--- src/rtl/a2d_pkg.sv ---
// Shared types and sizes for the A2D scan sequencer.
package a2d_pkg;
  localparam int NUM_CH = 8;
  localparam int RES_W  = 12;
  localparam int CH_W   = $clog2(NUM_CH);
  localparam int PTR_W  = CH_W + 1;

  typedef enum logic [2:0] {IDLE, PICK, START, CONV, GAP} state_t;
  typedef enum logic {SCAN, HOST} src_t;

  // The ADC128S path returns complemented data; optionally undo it.
  function automatic logic [RES_W-1:0] fix_res(input logic [RES_W-1:0] r, input logic inv);
    return inv ? ~r : r;
  endfunction
endpackage

--- src/rtl/a2d_next_ch.sv ---
// Lowest set bit of mask at or above ptr; ptr may equal NUM_CH (nothing left).
module a2d_next_ch
  import a2d_pkg::*;
(
  input  logic [NUM_CH-1:0] mask,
  input  logic [PTR_W-1:0]  ptr,
  output logic [CH_W-1:0]   ch,
  output logic              found
);
  always_comb begin
    ch    = '0;
    found = 1'b0;
    for (int i = NUM_CH - 1; i >= 0; i--) begin
      if (mask[i] && (PTR_W'(i) >= ptr)) begin
        ch    = CH_W'(i);
        found = 1'b1;
      end
    end
  end
endmodule

--- src/rtl/a2d_scan_ctrl.sv ---
// Round-robin ADC scan sequencer with host single-shot requests and a
// per-channel result register file.
module a2d_scan_ctrl
  import a2d_pkg::*;
#(
  parameter int SCAN_GAP    = 1024,
  parameter int CNV_TIMEOUT = 4096,
  parameter bit INVERT_RES  = 1'b1
) (
  input  logic                    clk,
  input  logic                    rst_n,
  input  logic                    en,
  input  logic [NUM_CH-1:0]       ch_mask,
  output logic                    strt_cnv,
  output logic [CH_W-1:0]         chnnl,
  input  logic                    cnv_cmplt,
  input  logic [RES_W-1:0]        res,
  input  logic                    req,
  input  logic [CH_W-1:0]         req_chnnl,
  output logic                    req_ack,
  output logic                    req_done,
  output logic [RES_W-1:0]        req_res,
  output logic [NUM_CH*RES_W-1:0] ch_data,
  output logic [NUM_CH-1:0]       ch_vld,
  output logic                    scan_done,
  output logic                    cnv_err,
  output logic                    busy
);
  localparam int TO_W  = (CNV_TIMEOUT > 2) ? $clog2(CNV_TIMEOUT) : 1;
  localparam int GAP_W = (SCAN_GAP > 2) ? $clog2(SCAN_GAP) : 1;
  // Decision is made one cycle early so cnv_err lands as the counter hits CNV_TIMEOUT-1.
  localparam logic [TO_W-1:0]  TO_LAST    = TO_W'(CNV_TIMEOUT - 2);
  localparam logic [GAP_W-1:0] GAP_LAST   = GAP_W'(SCAN_GAP - 1);
  localparam state_t           AFTER_SCAN = (SCAN_GAP == 0) ? IDLE : GAP;

  state_t                        state, nxt;
  src_t                          src;
  logic [PTR_W-1:0]              ptr, ptr_inc, nc_ptr;
  logic [CH_W-1:0]               nc_ch;
  logic                          nc_found;
  logic                          scan_act, gap_pend;
  logic [GAP_W-1:0]              gap_cnt;
  logic [TO_W-1:0]               to_cnt;
  logic [NUM_CH-1:0][RES_W-1:0]  ch_reg;
  logic                          cmplt_ok, tmo, conv_end;

  assign ch_data = ch_reg;
  assign ptr_inc = PTR_W'(chnnl) + PTR_W'(1);
  // PICK searches from the scan pointer; at the end of a scan slot the same
  // search from target+1 tells whether this was the last enabled channel.
  assign nc_ptr  = (state == CONV && src == SCAN) ? ptr_inc : ptr;

  a2d_next_ch u_next_ch (
    .mask  (ch_mask),
    .ptr   (nc_ptr),
    .ch    (nc_ch),
    .found (nc_found)
  );

  // to_cnt is 0 only on the first CONV cycle, which doubles as the blanking window.
  assign cmplt_ok = (state == CONV) && (to_cnt != '0) && cnv_cmplt;
  assign tmo      = (state == CONV) && !cmplt_ok && (to_cnt == TO_LAST);
  assign conv_end = cmplt_ok || tmo;

  always_ff @(posedge clk or negedge rst_n) begin
    if (!rst_n) state <= IDLE;
    else        state <= nxt;
  end

  always_comb begin
    nxt = state;
    case (state)
      IDLE:  if (req || (en && |ch_mask)) nxt = PICK;
      PICK: begin
        if (req || nc_found) nxt = START;
        else if (scan_act)   nxt = AFTER_SCAN;
        else                 nxt = IDLE;
      end
      START: nxt = CONV;
      CONV: begin
        if (conv_end) begin
          if (src == SCAN && !nc_found) nxt = AFTER_SCAN;
          else if (req || scan_act)     nxt = PICK;
          else if (gap_pend)            nxt = GAP;
          else                          nxt = IDLE;
        end
      end
      GAP: begin
        if (req)                       nxt = PICK;
        else if (gap_cnt == GAP_LAST)  nxt = IDLE;
      end
      default: nxt = IDLE;
    endcase
  end

  always_comb begin
    strt_cnv = 1'b0;
    req_ack  = 1'b0;
    busy     = 1'b1;
    case (state)
      START: begin
        strt_cnv = 1'b1;
        req_ack  = (src == HOST);
      end
      IDLE, GAP: busy = 1'b0;
      default: ;
    endcase
  end

  always_ff @(posedge clk or negedge rst_n) begin
    if (!rst_n) begin
      src       <= SCAN;
      chnnl     <= '0;
      ptr       <= '0;
      scan_act  <= 1'b0;
      gap_pend  <= 1'b0;
      gap_cnt   <= '0;
      to_cnt    <= '0;
      ch_reg    <= '0;
      ch_vld    <= '0;
      req_res   <= '0;
      req_done  <= 1'b0;
      scan_done <= 1'b0;
      cnv_err   <= 1'b0;
    end else begin
      req_done  <= 1'b0;
      scan_done <= 1'b0;
      case (state)
        PICK: begin
          if (req) begin
            chnnl <= req_chnnl;
            src   <= HOST;
          end else if (nc_found) begin
            chnnl    <= nc_ch;
            src      <= SCAN;
            scan_act <= 1'b1;
          end else if (scan_act) begin
            // Mask shrank under the pointer: the scan is over.
            scan_done <= 1'b1;
            scan_act  <= 1'b0;
            ptr       <= '0;
            gap_pend  <= (SCAN_GAP != 0);
            gap_cnt   <= '0;
          end
        end
        START: to_cnt <= '0;
        CONV: begin
          to_cnt <= to_cnt + 1'b1;
          if (tmo) cnv_err <= 1'b1;
          if (cmplt_ok) begin
            if (src == HOST) begin
              req_res  <= fix_res(res, INVERT_RES);
              req_done <= 1'b1;
            end else begin
              ch_reg[chnnl] <= fix_res(res, INVERT_RES);
              ch_vld[chnnl] <= 1'b1;
            end
          end
          if (conv_end && src == SCAN) begin
            if (nc_found) begin
              ptr <= ptr_inc;
            end else begin
              scan_done <= 1'b1;
              scan_act  <= 1'b0;
              ptr       <= '0;
              gap_pend  <= (SCAN_GAP != 0);
              gap_cnt   <= '0;
            end
          end
        end
        GAP: begin
          // A pending host request freezes the gap count.
          if (!req) begin
            if (gap_cnt == GAP_LAST) gap_pend <= 1'b0;
            else                     gap_cnt  <= gap_cnt + 1'b1;
          end
        end
        default: ;
      endcase
    end
  end
endmodule

--- config.mk ---
export PLATFORM = ihp-sg13g2
export DESIGN_NAME = a2d_scan_ctrl
export DESIGN_NICKNAME = d
export VERILOG_FILES = /design/src/rtl/a2d_pkg.sv /design/src/rtl/a2d_next_ch.sv /design/src/rtl/a2d_scan_ctrl.sv
export SDC_FILE = /design/constraint.sdc
export NUM_CORES = 1
export LEC_CHECK = 0
export BUFFER_PORTS_ARGS = -buffer_cell sg13g2_buf_2
export CAP_MARGIN = 15
export CORE_MARGIN = 20
export CORE_UTILIZATION = 59
export DETAILED_ROUTE_END_ITERATION = 8
export PLACE_DENSITY = 0.93
export SYNTH_ARGS = -nofsm -noshare
export SYNTH_HDL_FRONTEND = slang
export SYNTH_HIERARCHICAL = 1
export SYNTH_SLANG_ARGS = --single-unit
--- constraint.sdc ---
create_clock -name clk -period 4.4 [get_ports clk]
set_input_delay 0.88 -clock clk [delete_from_list [all_inputs] [get_ports clk]]
set_output_delay 0.88 -clock clk [all_outputs]
set_load 0.005 [all_outputs]
--- ihp-sg13g2_excerpts/config.mk ---
# From ihp-sg13g2/config.mk (excerpt)
# The design's config.mk overrides what is set with ?=.
export DONT_USE_CELLS += \
sg13g2_lgcp_1 \
sg13g2_sighold \
sg13g2_slgcp_1 \
sg13g2_dfrbp_2
export CORE_MARGIN ?= 17.5
export PLACE_DENSITY ?= 0.65
export MIN_ROUTING_LAYER    ?= Metal2
export MAX_ROUTING_LAYER    ?= Metal5
--- ihp-sg13g2_excerpts/tech.lef ---
# From ihp-sg13g2/lef/sg13g2_tech.lef (excerpt)
LAYER Metal1
  TYPE ROUTING ;
  DIRECTION HORIZONTAL ;
  PITCH 0.42 ;
  WIDTH 0.16 ;
END Metal1
LAYER Metal2
  TYPE ROUTING ;
  DIRECTION VERTICAL ;
  PITCH 0.48 ;
  WIDTH 0.20 ;
END Metal2
LAYER Metal3
  TYPE ROUTING ;
  DIRECTION HORIZONTAL ;
  PITCH 0.42 ;
  WIDTH 0.20 ;
END Metal3
LAYER Metal4
  TYPE ROUTING ;
  DIRECTION VERTICAL ;
  PITCH 0.48 ;
  WIDTH 0.20 ;
END Metal4
LAYER Metal5
  TYPE ROUTING ;
  DIRECTION HORIZONTAL ;
  PITCH 0.42 ;
  WIDTH 0.20 ;
END Metal5
# From ihp-sg13g2/lef/sg13g2_stdcell.lef (excerpt)
SITE CoreSite
  CLASS CORE ;
  SIZE 0.48 BY 3.78 ;
END CoreSite
--- ihp-sg13g2_excerpts/setRC.tcl ---
# From ihp-sg13g2/setRC.tcl (excerpt)
# kohm/um and pF/um, for estimates until the routed wires are extracted.
set_layer_rc -layer Metal2 -resistance 2.53519E-03 -capacitance 1.69121E-04
set_layer_rc -layer Metal3 -resistance 1.54329E-03 -capacitance 1.82832E-04
set_layer_rc -layer Metal4 -resistance 6.31424E-04 -capacitance 1.66454E-04
set_layer_rc -layer Metal5 -resistance 6.84051E-04 -capacitance 8.57431E-05
set_wire_rc -signal -resistance 2.07259E-03 -capacitance 1.73072E-04
set_wire_rc -clock -resistance 2.48603E-03 -capacitance 1.44812E-04
--- ihp-sg13g2_excerpts/cells.lib ---
/* An excerpt, not the whole library; the values are those that the flow read. It holds, for a
   selection of cell families, the type with the most total area after synthesis of run 1. It also
   covers part of the worst setup path after layout of run 1. Delay tables are given for some arcs
   of that path. Where several tables fit an arc's edges, the slowest sets its delay; tables that
   set no delay on this path are left out. Further tables are examples, with their first few index
   points only. Everything else is left out. */
/* ihp-sg13g2/lib/sg13g2_stdcell_typ_1p20V_25C.lib */
library (sg13g2_stdcell_typ_1p20V_25C) {
  delay_model : table_lookup;
  capacitive_load_unit (1,pf);
  leakage_power_unit : "1pW";
  time_unit : "1ns";
  voltage_unit : "1V";
  nom_temperature : 25;
  nom_voltage : 1.2;
  operating_conditions (sg13g2_stdcell_typ_1p20V_25C) {
    process : 1;
    temperature : 25;
    voltage : 1.2;
  }
  lu_table_template (TIMING_DELAY_7x7ds1) {
    variable_1 : input_net_transition;
    variable_2 : total_output_net_capacitance;
  }
  power_lut_template (passive_POWER_7x1ds1) {
    variable_1 : input_transition_time;
  }
  cell (sg13g2_a221oi_1) {
    area : 14.5152;
    pin (Y) {
      direction : "output";
      function : "!((A1*A2)+(B1*B2)+C1)";
      max_capacitance : 0.3;
      timing () {
        related_pin : "B1";
        timing_sense : negative_unate;
        timing_type : combinational;
        when : "(A1 * !A2 * B2 * !C1)";
        cell_fall (TIMING_DELAY_7x7ds1) {
          index_1 ("0.0186, 0.0966, 0.174, 0.3294, 0.6408, 1.263, 2.5074");
          index_2 ("0.001, 0.0234, 0.039, 0.0648, 0.108, 0.18, 0.3");
          values ( \
            "0.0456987, 0.140543, 0.204977, 0.311165, 0.488858, 0.783945, 1.27583", \
            "0.0772352, 0.182867, 0.247744, 0.354006, 0.531577, 0.826971, 1.31864", \
            "0.0973099, 0.22022, 0.288454, 0.39594, 0.573366, 0.868583, 1.36089", \
            "0.125271, 0.279726, 0.35872, 0.474954, 0.656384, 0.951571, 1.4426", \
            "0.164035, 0.369101, 0.468489, 0.607673, 0.810948, 1.11896, 1.61198", \
            "0.214233, 0.495308, 0.626451, 0.807252, 1.05676, 1.41303, 1.94152", \
            "0.276867, 0.662791, 0.844992, 1.08689, 1.41815, 1.86809, 2.49803" \
          );
        }
      }
    }
    pin (A1) {
      direction : "input";
      capacitance : 0.00296655;
    }
    pin (A2) {
      direction : "input";
      capacitance : 0.00300247;
    }
    pin (B1) {
      direction : "input";
      capacitance : 0.00292453;
    }
    pin (B2) {
      direction : "input";
      capacitance : 0.00302059;
    }
    pin (C1) {
      direction : "input";
      capacitance : 0.0028559;
    }
  }
  cell (sg13g2_buf_8) {
    area : 23.5872;
    cell_leakage_power : 692.69;
    pin (X) {
      direction : "output";
      function : "A";
      max_capacitance : 2.4;
    }
    pin (A) {
      direction : "input";
      capacitance : 0.00856578;
    }
  }
  cell (sg13g2_dfrbpq_1) {
    area : 48.9888;
    cell_leakage_power : 510.516;
    pin (Q) {
      direction : "output";
      function : "IQ";
      max_capacitance : 0.3;
    }
    pin (CLK) {
      direction : "input";
      capacitance : 0.00276968;
      internal_power () {
        rise_power (passive_POWER_7x1ds1) {
          index_1 ("0.0186, 0.0966");
          values ( \
            "0.0110468, 0.0106605" \
          );
        }
      }
    }
    pin (D) {
      direction : "input";
      capacitance : 0.00141962;
    }
    pin (RESET_B) {
      direction : "input";
      capacitance : 0.00508666;
    }
    ff (IQ,IQN) {
      clear : "RESET_B'";
      clocked_on : "CLK";
      next_state : "D";
    }
  }
  cell (sg13g2_nand2_1) {
    area : 7.2576;
    cell_leakage_power : 81.2456;
    pin (Y) {
      direction : "output";
      function : "!(A*B)";
      max_capacitance : 0.3;
    }
    pin (A) {
      direction : "input";
      capacitance : 0.00288593;
    }
    pin (B) {
      direction : "input";
      capacitance : 0.00297812;
    }
  }
  cell (sg13g2_nor2_1) {
    area : 7.2576;
    pin (Y) {
      direction : "output";
      function : "!(A+B)";
      max_capacitance : 0.3;
      timing () {
        related_pin : "B";
        timing_sense : negative_unate;
        timing_type : combinational;
        cell_rise (TIMING_DELAY_7x7ds1) {
          index_1 ("0.0186, 0.0966, 0.174, 0.3294, 0.6408, 1.263, 2.5074");
          index_2 ("0.001, 0.0234, 0.039, 0.0648, 0.108, 0.18, 0.3");
          values ( \
            "0.0354437, 0.167884, 0.257977, 0.406183, 0.654438, 1.06774, 1.75696", \
            "0.0583183, 0.203188, 0.293381, 0.442158, 0.690831, 1.10461, 1.79402", \
            "0.0706742, 0.236449, 0.327929, 0.476635, 0.725244, 1.14, 1.82824", \
            "0.0875366, 0.294866, 0.395804, 0.54924, 0.798443, 1.21217, 1.90141", \
            "0.110238, 0.382659, 0.507416, 0.682432, 0.944948, 1.36212, 2.05097", \
            "0.139966, 0.503209, 0.664244, 0.885028, 1.19355, 1.64636, 2.34522", \
            "0.178398, 0.659607, 0.878351, 1.16965, 1.5666, 2.11326, 2.89652" \
          );
        }
      }
    }
    pin (A) {
      direction : "input";
      capacitance : 0.00304068;
    }
    pin (B) {
      direction : "input";
      capacitance : 0.00291906;
    }
  }
  cell (sg13g2_o21ai_1) {
    area : 9.072;
    cell_leakage_power : 126.64;
    pin (Y) {
      direction : "output";
      function : "!((A1+A2)*B1)";
      max_capacitance : 0.3;
    }
    pin (A1) {
      direction : "input";
      capacitance : 0.00337155;
    }
    pin (A2) {
      direction : "input";
      capacitance : 0.0033406;
    }
    pin (B1) {
      direction : "input";
      capacitance : 0.00320963;
    }
  }
}
### Yosys cells after proc, flatten, opt, wreduce, memory -nomap -nowiden

Cells that the tools add are included.

* add/sub/neg operators: 3
* magnitude comparators: 10
* eq/ne operators: 17
* muxes and demuxes: 76
* bitwise operators: 3
* reduce and logical (&&, ||, !) cells: 40

Operators with widths (number)
* $bwmux 96: 1
* $mux 10: 7
* $mux 3: 19
* $demux 12 s3: 1
* $mux 1: 33
* $pmux 10 s3: 1
* $mux 4: 6
* $pmux 12 s2: 1
* $ne 2x2->1 const B: 9
* $logic_and 1x1->1: 17
* $ge 3x4->1 const A: 4
* $reduce_and 8->1: 2
* $pmux 3 s5: 1
* $add 12x1->12 const B: 1
* $eq 12x12->1 const B: 1
* $mux 12: 1
* $not 12->12: 1
* $reduce_bool 12->1: 1
* $add 10x1->10 const B: 1
* $eq 10x10->1 const B: 1
* $reduce_and 3->1: 3
* $ge 1x4->1 const A: 2
* $ge 2x4->1 const A: 2
* $or 8x8->8: 1
* other kinds (23): 32

* bits in registers: 154
* bits of input ports: 28
* output and inout bits: 125
* word-level logic and storage cells: 170

### Depth between registers and ports, before layout

Gate-level depths: netlist of run 1.

* depth after elaboration: 18
* depth in mapped cells: 17
* depth with buffers taken out: 13

### Hierarchy

The synthesis of run 1 kept the hierarchy.

Modules (own cells, without submodules)
* a2d_scan_ctrl: times used 1, cells an instance 669, area each 12402.7 um^2, sequential area each 7544.3 um^2
* a2d_next_ch: times used 1, cells an instance 40, area each 368.2 um^2, sequential area each 0.0 um^2

### Worst setup path after synthesis of run 1

OpenSTA, ideal clock, no wires.

* path type: reg-to-reg
* from: reg state[0]
* to: reg gap_cnt[3]
* setup time: 0.123 ns
* arrival: 1.981 ns
* data required time: 4.277 ns
* path slack: 2.296 ns
* cell stages (with the launch flop): 18
* buffers on the path: 4
* period minus slack after synthesis: 2.104 ns
* cell sequence: dfrbpq_1 > buf_4 > nand3b_1 > buf_4 > nor2_1 > nor2_1 > a21oi_1 > and2_1 > a221oi_1 > a21oi_1 > nand2b_1 > buf_1 > nor2b_1 > a22oi_1 > or2_1 > a221oi_1 > buf_4 > a21oi_1

* longest elaborated chain between the ends: 15
* elaborated cells on any way between the ends: 46
* those cells by class: order compare: 8; eq/ne: 10; mux: 10; reduce/logical: 18

RTL lines
* from (decl): line a2d_scan_ctrl.sv:36 `state_t state, nxt;`
* from (signal assigned): line a2d_scan_ctrl.sv:67 `else state <= nxt;`
* $eq 3x2->1 (*): line a2d_scan_ctrl.sv:51 `assign nc_ptr = (state == CONV && src == SCAN) ? ptr_inc : ptr;`
* $logic_and 1x1->1 (*): line a2d_scan_ctrl.sv:51
* $mux 4 (*): line a2d_scan_ctrl.sv:51
* via nc_ptr[2]: line a2d_scan_ctrl.sv:38 `logic [PTR_W-1:0] ptr, ptr_inc, nc_ptr;`
* $ge 3x4->1: line a2d_next_ch.sv:14 `if (mask[i] && (PTR_W'(i) >= ptr)) begin`
* $logic_and 1x1->1: line a2d_next_ch.sv:14
* $mux 1 (7 in series): line a2d_next_ch.sv:14
* $mux 1 (*): line a2d_next_ch.sv:14
* via nc_found: line a2d_scan_ctrl.sv:40 `logic nc_found;`
* $ne 2x2->1 (no line)
* $reduce_and 8->1 (no line) (*)
* to (signal assigned): line a2d_scan_ctrl.sv:175 `else gap_cnt <= gap_cnt + 1'b1;`
* to (decl): line a2d_scan_ctrl.sv:42 `logic [GAP_W-1:0] gap_cnt;`

The timed path passes the listed nets; every way through them passes the cells marked *.
A chain may end at the register's enable or synchronous reset.

### Worst setup path after layout of run 1

Same ends and word-level chain as after synthesis.

### Use of the excerpt's cells after synthesis of run 1

Instances and area
* dfrbpq_1: number 154, area 7544.3 um^2
* o21ai_1: number 138, area 1251.9 um^2
* nand2_1: number 133, area 965.3 um^2
* buf_8: number 19, area 448.2 um^2
* nor2_1: number 37, area 268.5 um^2
* a221oi_1: number 6, area 87.1 um^2
* other types (28): number 222, area 2205.7 um^2
* all cells: number 709, area 12771.0 um^2

### Cell delays on the worst setup path of the routed design of run 1

Loads are pin plus wire capacitance. Wire resistance can move a delay away from a plain table lookup.

* path type: reg-to-reg
* clock arrival at the launching flip-flop: 0.3695 ns

Arc by arc
* dfrbpq_1: pins CLK -> Q, edge in and out rise -> rise, wire delay to the input 0.0000 ns, input transition 0.0260 ns, load 0.0300 pF, arc delay 0.2435 ns, output arrival 0.6130 ns
* nand3b_1: pins C -> Y, edge in and out rise -> fall, wire delay to the input 0.0002 ns, input transition 0.1273 ns, load 0.0344 pF, arc delay 0.3036 ns, output arrival 0.9168 ns
* nor2_1: pins B -> Y, edge in and out fall -> rise, wire delay to the input 0.0004 ns, input transition 0.3016 ns, load 0.0325 pF, arc delay 0.3420 ns, output arrival 1.2592 ns
* nor2_1: pins B -> Y, edge in and out rise -> fall, wire delay to the input 0.0002 ns, input transition 0.3093 ns, load 0.0037 pF, arc delay 0.0829 ns, output arrival 1.3423 ns
* a21oi_1: pins B1 -> Y, edge in and out fall -> rise, wire delay to the input 0.0000 ns, input transition 0.0639 ns, load 0.0295 pF, arc delay 0.2337 ns, output arrival 1.5760 ns
* and2_1: pins A -> X, edge in and out rise -> rise, wire delay to the input 0.0002 ns, input transition 0.2628 ns, load 0.0086 pF, arc delay 0.1613 ns, output arrival 1.7375 ns
* a221oi_1: pins B1 -> Y, edge in and out rise -> fall, wire delay to the input 0.0001 ns, input transition 0.0534 ns, load 0.0091 pF, arc delay 0.0956 ns, output arrival 1.8332 ns
* a21oi_1: pins B1 -> Y, edge in and out fall -> rise, wire delay to the input 0.0001 ns, input transition 0.0988 ns, load 0.0085 pF, arc delay 0.1197 ns, output arrival 1.9529 ns
* nand2b_1: pins B -> Y, edge in and out rise -> fall, wire delay to the input 0.0001 ns, input transition 0.1032 ns, load 0.0351 pF, arc delay 0.2191 ns, output arrival 2.1721 ns
* inv_1: pins A -> Y, edge in and out fall -> rise, wire delay to the input 0.0006 ns, input transition 0.2099 ns, load 0.0238 pF, arc delay 0.1744 ns, output arrival 2.3471 ns
* nand2b_1: pins B -> Y, edge in and out rise -> fall, wire delay to the input 0.0001 ns, input transition 0.1351 ns, load 0.0146 pF, arc delay 0.1381 ns, output arrival 2.4853 ns
* a221oi_1: pins A2 -> Y, edge in and out fall -> rise, wire delay to the input 0.0002 ns, input transition 0.1064 ns, load 0.0441 pF, arc delay 0.5347 ns, output arrival 3.0202 ns
* a21oi_1: pins A1 -> Y, edge in and out rise -> fall, wire delay to the input 0.0007 ns, input transition 0.5955 ns, load 0.0020 pF, arc delay 0.1516 ns, output arrival 3.1726 ns

* arrival: 3.1726 ns
* data required time: 4.6220 ns
* path slack: 1.4495 ns

==> flow_summary.json, run 1 <==
{
  "status": "finished, violations left",
  "violations": "max-fanout violations",
  "dpl_cell_area_um2": 13800,
  "final_max_slew_viol_count": 0,
  "cts.sinks": 154,
  "wl_metal4_um": 1040,
  "grt_max_degree": 17,
  "path_class": "reg2reg",
  "cpMostUsedCell": "a21oi_1",
  "layout_common_cells": "dfrbpq_1, buf_2, o21ai_1",
  "die_w_um": 187,
  "hold_buffers": 0,
  "synth_cell_type_count": 34,
  "cp_cell_sequence": "nand3b_1 -> nor2_1 -> nor2_1 -> a21oi_1 -> and2_1 -> a221oi_1 -> a21oi_1 -> nand2b_1 -> inv_1 -> nand2b_1 -> a221oi_1 -> a21oi_1",
  "antenna_found_initial": 0,
  "worst-path-buf-inv": 1,
  "rows": 38,
  "rsz0062_at_grt": "false",
  "cp_top_family": "simple AND/OR/NAND/NOR gates",
  "internal-power_mw": 4.21,
  "num-fill-cells": 832,
  "multi_input_area_um2": 4220,
  "synth_area_per_cell_um2": 18.0,
  "combPwrFrac": 0.208,
  "rr_worst_depth": 12,
  "rrSetupSlack_ns": 1.45,
  "numCtsBuffers": 49,
  "tns_ns": 0,
  "syn-num-nets": 737,
  "leakage_nw": 497,
  "core_area_um2": 21100,
  "cts_tree": "done",
  "p_clk_frac": 0.281,
  "stdcell_area_um2": 15400,
  "overflow": 0,
  "end_kind": "register",
  "crit_path_start_kind": "register",
  "cts_resized": 0,
  "hold_depth": 1,
  "gr-usage-all-layers": 0.112,
  "seq_area_frac_synth": 0.591,
  "p_switching_mw": 1.40,
  "final-seq-area_um2": 7540,
  "drv_fanout": 1,
  "cpPeakStageDelay_ns": 0.53,
  "min_period_over_period": 0.671,
  "worst_ir_drop_vdd_v": 0.00775,
  "fmax_mhz": 339,
  "drive_gt1_frac": 0.223,
  "critical_path_required_ns": 4.62,
  "grt_pass1_vias": 5967,
  "min-delay-start": "ch_vld[7]$_DFFE_PN0P_",
  "synth_area_um2": 12800,
  "grt_pass1_wl_um": 43800,
  "area_growth_pct": 20.3,
  "hold_end": "ch_vld[7]$_DFFE_PN0P_",
  "r2r_end": "gap_cnt[3]$_DFFE_PN0P_",
  "drt-initial-drc-count": 389,
  "antenna_cells": 0,
  "wl_um": 29300,
  "start_util": 0.605,
  "port_buffers": 152,
  "wl_metal2_um": 15200,
  "metal3_length_um": 13000,
  "final_common_cell": "dfrbpq_1",
  "cts_buffer_depth": 3,
  "gp_congestion": 0.586,
  "drtPass1Iterations": 5,
  "cp_max_fo": 8,
  "clk_latency_ns": 0.37,
  "cpMaxStageDelayCell": "a221oi_1",
  "setup_viol": 0,
  "drc": 0,
  "ys_ff_latch": 154,
  "switching_share": 0.249,
  "worst_pin_slew_ns": 0.638,
  "nNetsFinal": 954,
  "relSlewSlack": 0.745,
  "cp.arrival_ns": 3.17,
  "nWellTaps": 0,
  "die_h_um": 187,
  "clockRootBuffer": "buf_8",
  "clock_skew_ns": 0.0170,
  "fin_ws_ns": 1.45,
  "htreeDepth": 5,
  "worstReg2RegStart": "state[0]$_DFFE_PN0P_",
  "yosysWarnings": 4,
  "io_pins": 153,
  "post-cts-setup-buffer-count": 0,
  "dp_hpwl_um": 20800,
  "fp.dieArea_um2": 35000,
  "avgRoutedWirePerCell_um": 31.5,
  "antenna_left": 0,
  "pwr_density_cell_nw_per_um2": 365,
  "vias": 6102,
  "syn_inst": 709,
  "clk_pin_slew_worst_paths_ns": 0.03,
  "cap_viol_max_count": 0,
  "hold_class": "reg2reg",
  "seq_power_share": 0.511,
  "hold_viol": 0,
  "post-route-min-period_ns": 2.95,
  "viasPerCell": 6.56,
  "dp_slack_ns": 1.57
}
==> worst register-to-register path, stage by stage (launching register included) <==
cell and delay [ns]:
dfrbpq_1 0.24, nand3b_1 0.30, nor2_1 0.34, nor2_1 0.08
a21oi_1 0.23, and2_1 0.16, a221oi_1 0.10, a21oi_1 0.12
nand2b_1 0.22, inv_1 0.18, nand2b_1 0.14, a221oi_1 0.53
a21oi_1 0.15
==> how the worst max path moves through the flow <==
stage          cells past startpoint  slack [ns]                  from                     end
2_1_floorplan                     17        2.30  state[0]$_DFFE_PN0P_  gap_cnt[3]$_DFFE_PN0P_
6_report                          12        1.45  state[0]$_DFFE_PN0P_  gap_cnt[3]$_DFFE_PN0P_
5_1_grt                           12        1.16  state[0]$_DFFE_PN0P_  gap_cnt[3]$_DFFE_PN0P_
3_5_place_dp                      12        1.57  state[0]$_DFFE_PN0P_  gap_cnt[3]$_DFFE_PN0P_
3_3_place_gp                      12        1.66  state[0]$_DFFE_PN0P_  gap_cnt[3]$_DFFE_PN0P_
4_1_cts                           12        1.52  state[0]$_DFFE_PN0P_  gap_cnt[3]$_DFFE_PN0P_
==> power groups by stage <==
stage / Combinational (mW) / Sequential [mW] / Clock, mW
after CTS: 1.16 / 2.86 / 1.58
after floorplan: 0.664 / 2.80 / 0
after global routing: 1.29 / 2.89 / 1.64
after global placement: 1.08 / 2.85 / 0
final: 1.17 / 2.86 / 1.58
after detailed placement: 1.13 / 2.86 / 0
==> cells by family (layout without fill, tap and decap cells) <==
group,Yosys count,count (layout),share of synthesized area
simple gates,276,276,0.181
xor+xnor,10,10,0.0114
mux,3,3,0.00426
flops,154,154,0.591
buf+inv,87,308,0.0791
compound gates,179,179,0.133
==> sequential cells by signal, indices dropped and copies added (netlist names) <==
| name | count |
|---|---|
| cnv_err | 1 |
| scan_done | 1 |
| scan_act | 1 |
| gap_pend | 1 |
| ch_data | 96 |
| ptr | 4 |
| gap_cnt | 10 |
| ch_vld | 8 |
| req_res | 12 |
| state | 3 |
| to_cnt | 12 |
| src | 1 |
| req_done | 1 |
| chnnl | 3 |
==> per-layer routing <==
layer / share of wire / GRT usage / vias up
Metal2: 0.52 / 0.285 / 2912
Metal1: - / - / 2965
Metal4: 0.036 / 0.00117 / 2
Metal5: 0.000068 / 0 / -
Metal3: 0.44 / 0.173 / 223
==> synth_stat cells <==
cell      instances  area, um^2
a21o_1            3        38.1
a21oi_1          16         145
a21oi_2           1        14.5
a221oi_1          6        87.1
a22oi_1          15         163
and2_1            9        81.6
and3_1            1        12.7
and4_1            4        58.1
buf_1            23         167
buf_2             6        54.4
buf_4            14         203
buf_8            19         448
dfrbpq_1        154        7540
inv_1            24         131
inv_2             1        7.26
mux2_1            3        54.4
nand2_1         133         965
nand2b_1         23         209
nand3_1          14         127
nand3b_1          4        50.8
nand4_1          21         229
nor2_1           37         269
nor2b_1           8        72.6
nor2b_2           1        12.7
nor3_1            7        63.5
nor3_2            1        16.3
nor4_1            7        76.2
nor4_2            1        21.8
o21ai_1         138        1250
or2_1             3        27.2
or2_2             1        10.9
or4_1             1        14.5
xnor2_1           4        58.1
xor2_1            6        87.1
==> stage by stage <==
step / power [mW] / std cells / hold WS (ns) / util
6_report: 5.61 / 930 / 0.279 / 0.728
5_1_grt: 5.83 / 930 / 0.290 / 0.728
4_1_cts: 5.60 / 930 / 0.281 / 0.728
3_5_place_dp: 3.99 / 875 / 0.274 / 0.655
3_3_place_gp: 3.93 / 875 / 0.270 / 0.655
2_1_floorplan: 3.46 / 709 / 0.268 / -
==> layout make-up <==
cell class / instances / share of cell area
Clock inverter: 6 / 0.00213
Clock buffer: 49 / 0.0979
Multi-Input combinational cell: 468 / 0.274
Inverter: 25 / 0.00897
Timing Repair Buffer: 228 / 0.126
Sequential cell: 154 / 0.491
(Power assumes the default switching activity.)
==> run 2, diff against run 1 <==
--- a/config.mk
+++ b/config.mk
@@ -8,9 +8,9 @@
 export BUFFER_PORTS_ARGS = -buffer_cell sg13g2_buf_2
 export CAP_MARGIN = 15
 export CORE_MARGIN = 20
-export CORE_UTILIZATION = 59
+export CORE_UTILIZATION = 55
 export DETAILED_ROUTE_END_ITERATION = 8
-export PLACE_DENSITY = 0.93
+export PLACE_DENSITY = 0.88
 export SYNTH_ARGS = -nofsm -noshare
 export SYNTH_HDL_FRONTEND = slang
 export SYNTH_HIERARCHICAL = 1
==> constraint.sdc (replaced) <==
create_clock -name clk -period 3.1 [get_ports clk]
set_input_delay 0.62 -clock clk [delete_from_list [all_inputs] [get_ports clk]]
set_output_delay 0.62 -clock clk [all_outputs]
set_load 0.005 [all_outputs]
==> flow_summary.json, run 2 (same netlist as run 1, synthesis figures left out) <==
{
  "fp.dieArea_um2": 37000,
  "clk_latency_ns": 0.37,
  "io_pins": 153,
  "switching_share": 0.245,
  "cp_max_fo": 8,
  "cts.sinks": 154,
  "crit_path_start_kind": "register",
  "fmax_mhz": 387,
  "grt_pass1_wl_um": 43100,
  "final-seq-area_um2": 7540,
  "clk_pin_slew_worst_paths_ns": 0.03,
  "tns_ns": 0,
  "drc": 0,
  "end_kind": "register",
  "avgRoutedWirePerCell_um": 30.9,
  "worstReg2RegStart": "state[2]$_DFFE_PN0P_",
  "overflow": 0,
  "cp_top_family": "simple AND/OR/NAND/NOR gates",
  "grt_max_degree": 17,
  "final_max_slew_viol_count": 0,
  "r2r_end": "gap_cnt[4]$_DFFE_PN0P_",
  "relSlewSlack": 0.780,
  "nNetsFinal": 956,
  "critPathCapture": "gap_cnt[4]$_DFFE_PN0P_",
  "multi_input_area_um2": 4220,
  "cp_cell_sequence": "nand3b_1 -> nor2_1 -> nor2_1 -> a21oi_1 -> buf_1 -> and2_1 -> a221oi_1 -> a21oi_1 -> nand2b_1 -> inv_1 -> nand2b_1 -> a221oi_1 -> buf_1 -> a22oi_1",
  "worst_ir_drop_vdd_v": 0.00866,
  "cts_tree": "done",
  "die_w_um": 192,
  "hold_class": "reg2reg",
  "gr-usage-all-layers": 0.103,
  "setup_viol": 0,
  "rrSetupSlack_ns": 0.52,
  "pwr_density_cell_nw_per_um2": 515,
  "crit_cells": 14,
  "layout_common_cells": "dfrbpq_1, buf_2, o21ai_1",
  "nWellTaps": 0,
  "clock_skew_ns": 0.00621,
  "metal3_length_um": 13000,
  "numCtsBuffers": 49,
  "violations": "max-fanout violations",
  "hold_depth": 1,
  "area_growth_pct": 20.5,
  "grt_pass1_vias": 6004,
  "post-route-min-period_ns": 2.58,
  "antenna_left": 0,
  "drt-initial-drc-count": 446,
  "total_power_mw": 7.92,
  "p_clk_frac": 0.280,
  "core_area_um2": 22400,
  "wl_um": 28800,
  "vias": 5991,
  "cpMaxStageDelayCell": "nor2_1",
  "combPwrFrac": 0.208,
  "drv_fanout": 1,
  "critical_path_required_ns": 3.33,
  "hold_viol": 0,
  "rr_worst_depth": 14,
  "cpPeakStageDelay_ns": 0.25,
  "viasPerCell": 6.43,
  "clockRootBuffer": "buf_8",
  "gp_congestion": 0.588,
  "min_period_over_period": 0.833,
  "dp_hpwl_um": 21200,
  "worst_pin_slew_ns": 0.551,
  "num-fill-cells": 985,
  "cap_viol_max_count": 0,
  "antenna_found_initial": 0,
  "holdWs_ns": 0.276,
  "p_switching_mw": 1.94,
  "startpoint": "state[2]$_DFFE_PN0P_",
  "fin_util": 0.686,
  "antenna_cells": 0,
  "cts_buffer_depth": 3,
  "cts_resized": 0,
  "min-delay-start": "ch_vld[4]$_DFFE_PN0P_",
  "port_buffers": 152,
  "cp.arrival_ns": 2.81,
  "drive_gt1_frac": 0.224,
  "wl_metal4_um": 1200,
  "status": "finished, violations left",
  "leakage_nw": 568,
  "die_h_um": 192,
  "path_class": "reg2reg",
  "start_util": 0.569,
  "hold_buffers": 0,
  "rsz0062_at_grt": "false",
  "wl_metal2_um": 14600,
  "worst-path-buf-inv": 3,
  "drtPass1Iterations": 5,
  "internal-power_mw": 5.98,
  "rows": 39,
  "htreeDepth": 5,
  "post-cts-setup-buffer-count": 0,
  "largest_register_ffs": 96,
  "seq_power_share": 0.512
}
## run 2: cell types whose count changed in the layout (fill, tap and decap cells not counted)
| cell | before | now |
|---|---|---|
| buf_2 | 152 | 154 |
## run 2: metal layers
metal | part of all wire | vias to the layer above | global-route usage
Metal5 | 0.00097 | - | 0
Metal4 | 0.041 | 6 | 0.00328
Metal3 | 0.45 | 207 | 0.167
Metal2 | 0.51 | 2803 | 0.252
Metal1 | - | 2975 | -
## run 2: how the worst min path moves through the flow
stage / end / slack, ns
2_1_floorplan: ptr[0]$_DFFE_PN0P_ / 0.27
3_3_place_gp: ch_data[25]$_DFFE_PN0P_ / 0.27
3_5_place_dp: ch_vld[4]$_DFFE_PN0P_ / 0.27
4_1_cts: ch_vld[4]$_DFFE_PN0P_ / 0.28
5_1_grt: ch_vld[6]$_DFFE_PN0P_ / 0.29
6_report: ch_vld[4]$_DFFE_PN0P_ / 0.28
## run 2: through the flow
| stage | instance area, um^2 | worst slack [ns] | cells |
|---|---|---|---|
| 5_1_grt | 15400 | 0.296 | 932 |
| 2_1_floorplan | 12800 | 0.996 | 709 |
| 4_1_cts | 15400 | 0.543 | 932 |
| 6_report | 15400 | 0.517 | 932 |
| 3_5_place_dp | 13800 | 0.579 | 877 |
| 3_3_place_gp | 13800 | 0.712 | 877 |
## run 2: layout make-up
type | count | area share
multi-input cells | 468 | 0.274
repair buffers | 230 | 0.127
inverters | 25 | 0.00896
clock inverters | 6 | 0.00212
flip-flops and latches | 154 | 0.490
clock buffers | 49 | 0.0978
## run 2: worst reg2reg max path: stages, from the launching register on
cell	delay, ns
dfrbpq_1	0.23
nand3b_1	0.14
nor2_1	0.25
nor2_1	0.08
a21oi_1	0.17
buf_1	0.16
and2_1	0.12
a221oi_1	0.09
a21oi_1	0.13
nand2b_1	0.24
inv_1	0.19
nand2b_1	0.14
a221oi_1	0.18
buf_1	0.21
a22oi_1	0.10
## run 2: power groups by stage
stage / combinational [mW] / clock [mW] / sequential, mW
2_1_floorplan: 0.943 / 0 / 3.97
4_1_cts: 1.65 / 2.22 / 4.05
5_1_grt: 1.83 / 2.32 / 4.11
3_5_place_dp: 1.62 / 0 / 4.05
3_3_place_gp: 1.55 / 0 / 4.04
6_report: 1.65 / 2.22 / 4.05
==> run 3, diff against run 2 <==
--- a/config.mk
+++ b/config.mk
@@ -5,12 +5,13 @@
 export SDC_FILE = /design/constraint.sdc
 export NUM_CORES = 1
 export LEC_CHECK = 0
+export ABC_AREA = 1
 export BUFFER_PORTS_ARGS = -buffer_cell sg13g2_buf_2
 export CAP_MARGIN = 15
 export CORE_MARGIN = 20
-export CORE_UTILIZATION = 55
+export CORE_UTILIZATION = 49
 export DETAILED_ROUTE_END_ITERATION = 8
-export PLACE_DENSITY = 0.88
+export PLACE_DENSITY = 0.83
 export SYNTH_ARGS = -nofsm -noshare
 export SYNTH_HDL_FRONTEND = slang
 export SYNTH_HIERARCHICAL = 1
==> constraint.sdc (replaced) <==
create_clock -name clk -period 2.35 [get_ports clk]
set_input_delay 0.47 -clock clk [delete_from_list [all_inputs] [get_ports clk]]
set_output_delay 0.47 -clock clk [all_outputs]
set_load 0.005 [all_outputs]
==> flow_summary.json, run 3 <==
{
  "cp_cell_sequence": "inv_4 -> nor2_2 -> nand2_2 -> nor2_2 -> nor2_1 -> a21oi_2 -> or2_2 -> nand2_2 -> nand3_1 -> and2_1 -> nor2b_2 -> nand2_2 -> inv_1 -> nand2_1 -> nor2b_2 -> nor2_1 -> inv_1 -> nand3_1 -> a21oi_2 -> nand2_2 -> buf_2 -> nand2_1 -> nand2_1",
  "rrSetupSlack_ns": 0.14,
  "yosysWarnings": 4,
  "synth_top_area_share": 0.612,
  "htreeDepth": 5,
  "cap_viol_max_count": 0,
  "numCtsBuffers": 49,
  "syn-num-nets": 740,
  "min_period_over_period": 0.941,
  "total_power_mw": 10.4,
  "drive_gt1_frac": 0.247,
  "cpMostUsedCell": "nand2_2",
  "clockRootBuffer": "buf_8",
  "fin_util": 0.626,
  "status": "finished, violations left",
  "antenna_found_initial": 0,
  "dp_slack_ns": -0.0777,
  "port_buffers": 152,
  "path_class": "reg2reg",
  "core_area_um2": 24500,
  "gp_congestion": 0.575,
  "grt_pass1_wl_um": 42300,
  "cts.sinks": 154,
  "synth_area_per_cell_um2": 17.3,
  "antenna_left": 0,
  "worst_pin_slew_ns": 0.456,
  "cp.arrival_ns": 2.46,
  "final_common_cell": "nand2_1",
  "die_w_um": 199,
  "hold_depth": 2,
  "end_kind": "register",
  "largest_register_ffs": 96,
  "hold_class": "in2reg",
  "cts_tree": "done",
  "num-fill-cells": 1180,
  "fmax_mhz": 452,
  "nWellTaps": 0,
  "dp.cells": 907,
  "overflow": 0,
  "setup_viol": 0,
  "synth.area.top_cells": "dfrbpq_1, nand2_1, o21ai_1",
  "hold_end": "ch_data[50]$_DFFE_PN0P_",
  "hold_buffers": 0,
  "drc": 0,
  "cts_buffer_depth": 3,
  "clock_skew_ns": 0.00992,
  "synth_area_leader_cell": "dfrbpq_1",
  "synth_cell_type_count": 29,
  "fp.dieArea_um2": 39400,
  "drt-initial-drc-count": 320,
  "fin_ws_ns": 0.139,
  "ys.flop_type": "dfrbpq_1",
  "critical_path_required_ns": 2.60,
  "cp_max_fo": 5,
  "tns_ns": 0,
  "gr-usage-all-layers": 0.0958,
  "rows": 41,
  "synth_area_um2": 12300,
  "viasPerCell": 6.11,
  "relSlewSlack": 0.818,
  "ys_ff_latch": 154,
  "area_growth_pct": 24.7,
  "avgRoutedWirePerCell_um": 29.6,
  "layout_common_cells": "nand2_1, buf_2, dfrbpq_1",
  "yosysMostFrequentCell": "nand2_1",
  "nNetsFinal": 990,
  "clk_pin_slew_worst_paths_ns": 0.03,
  "worst_ir_drop_vdd_v": 0.0111,
  "start_util": 0.502,
  "seq_area_frac_synth": 0.612,
  "dp_hpwl_um": 21200,
  "r2r_end": "gap_cnt[4]$_DFFE_PN0P_",
  "crit_path_start_kind": "register",
  "drtPass1Iterations": 4,
  "wl_um": 28600,
  "rr_worst_depth": 23,
  "violations": "max-fanout violations",
  "metal3_length_um": 12700,
  "pwr_density_cell_nw_per_um2": 678,
  "drv_fanout": 1,
  "min-delay-start": "res[2]",
  "instances_no_fill": 966,
  "io_pins": 153,
  "wl_metal4_um": 766,
  "clk_latency_ns": 0.37,
  "antenna_cells": 0,
  "die_h_um": 199,
  "grt_pass1_vias": 5827,
  "grt_max_degree": 17,
  "final_max_slew_viol_count": 0,
  "post-route-min-period_ns": 2.21,
  "vias": 5898,
  "hold_viol": 0,
  "cpPeakStageDelay_ns": 0.22,
  "leakage_nw": 695,
  "worstReg2RegStart": "state[1]$_DFFE_PN0P_",
  "synth_common_cells": "nand2_1, dfrbpq_1, o21ai_1, nor2_1, inv_1",
  "wl_metal2_um": 15100,
  "syn_inst": 712,
  "cpMaxStageDelayCell": "dfrbpq_2"
}
run 3: cell type report:
cell class / instances / area (um^2) / share of cell area
Clock buffer: 49 / 1500 / 0.0978
Sequential cell: 154 / 7550 / 0.491
Inverter: 45 / 265 / 0.0172
Timing Repair Buffer: 243 / 2070 / 0.134
Multi-Input combinational cell: 469 / 3960 / 0.258
Clock inverter: 6 / 32.7 / 0.00212
run 3: layer usage:
layer   vias to the layer above  share of wire  GRT usage
Metal5                        -        0.00045          0
Metal3                      149           0.44      0.152
Metal4                        2          0.027   0.000794
Metal1                     2944              -          -
Metal2                     2803           0.53      0.241
run 3: worst max-delay path: cells and delay by family, from the launching register on:
| family | cells | cell delay (ns) |
|---|---|---|
| buf+inv | 4 | 0.27 |
| compound gates | 2 | 0.22 |
| flops | 1 | 0.22 |
| simple gates | 17 | 1.38 |
run 3: worst max path at each step:
stage,slack [ns],from,to
5_1_grt,-0.02,state[1]$_DFFE_PN0P_,gap_cnt[0]$_DFFE_PN0P_
4_1_cts,0.04,state[1]$_DFFE_PN0P_,gap_cnt[4]$_DFFE_PN0P_
2_1_floorplan,0.18,state[1]$_DFFE_PN0P_,gap_cnt[0]$_DFFE_PN0P_
6_report,0.14,state[1]$_DFFE_PN0P_,gap_cnt[4]$_DFFE_PN0P_
3_3_place_gp,0.08,state[1]$_DFFE_PN0P_,gap_cnt[4]$_DFFE_PN0P_
3_5_place_dp,-0.08,state[1]$_DFFE_PN0P_,gap_cnt[2]$_DFFE_PN0P_
run 3: per-stage QoR:
step / hold slack (ns) / cell area (um^2)
after floorplan: 0.262 / 12300
after global placement: 0.272 / 13800
after detailed placement: 0.275 / 13800
after CTS: 0.245 / 15300
after global routing: 0.235 / 15400
final: 0.263 / 15400
run 3: cell families after synthesis:
family / Yosys count / share of synthesized area
XOR/XNOR: 2 / 0.00235
AND/OR/NAND/NOR: 328 / 0.214
AO/OA/AOI/OAI: 139 / 0.103
flip-flops: 154 / 0.612
buffers and inverters: 89 / 0.0690
run 3: timing repair:
item,CTS,global route
setup endpoints to repair,8,16
pin swaps,1,3
gates resized for setup,2,8
setup buffers,3,1
run 3: report_power, final:
part | internal, mW | switching (mW) | total [mW]
clock | 2.02 | 0.915 | 2.94
combinational | 0.996 | 1.28 | 2.28
sequential | 4.83 | 0.373 | 5.20
total | 7.85 | 2.57 | 10.4
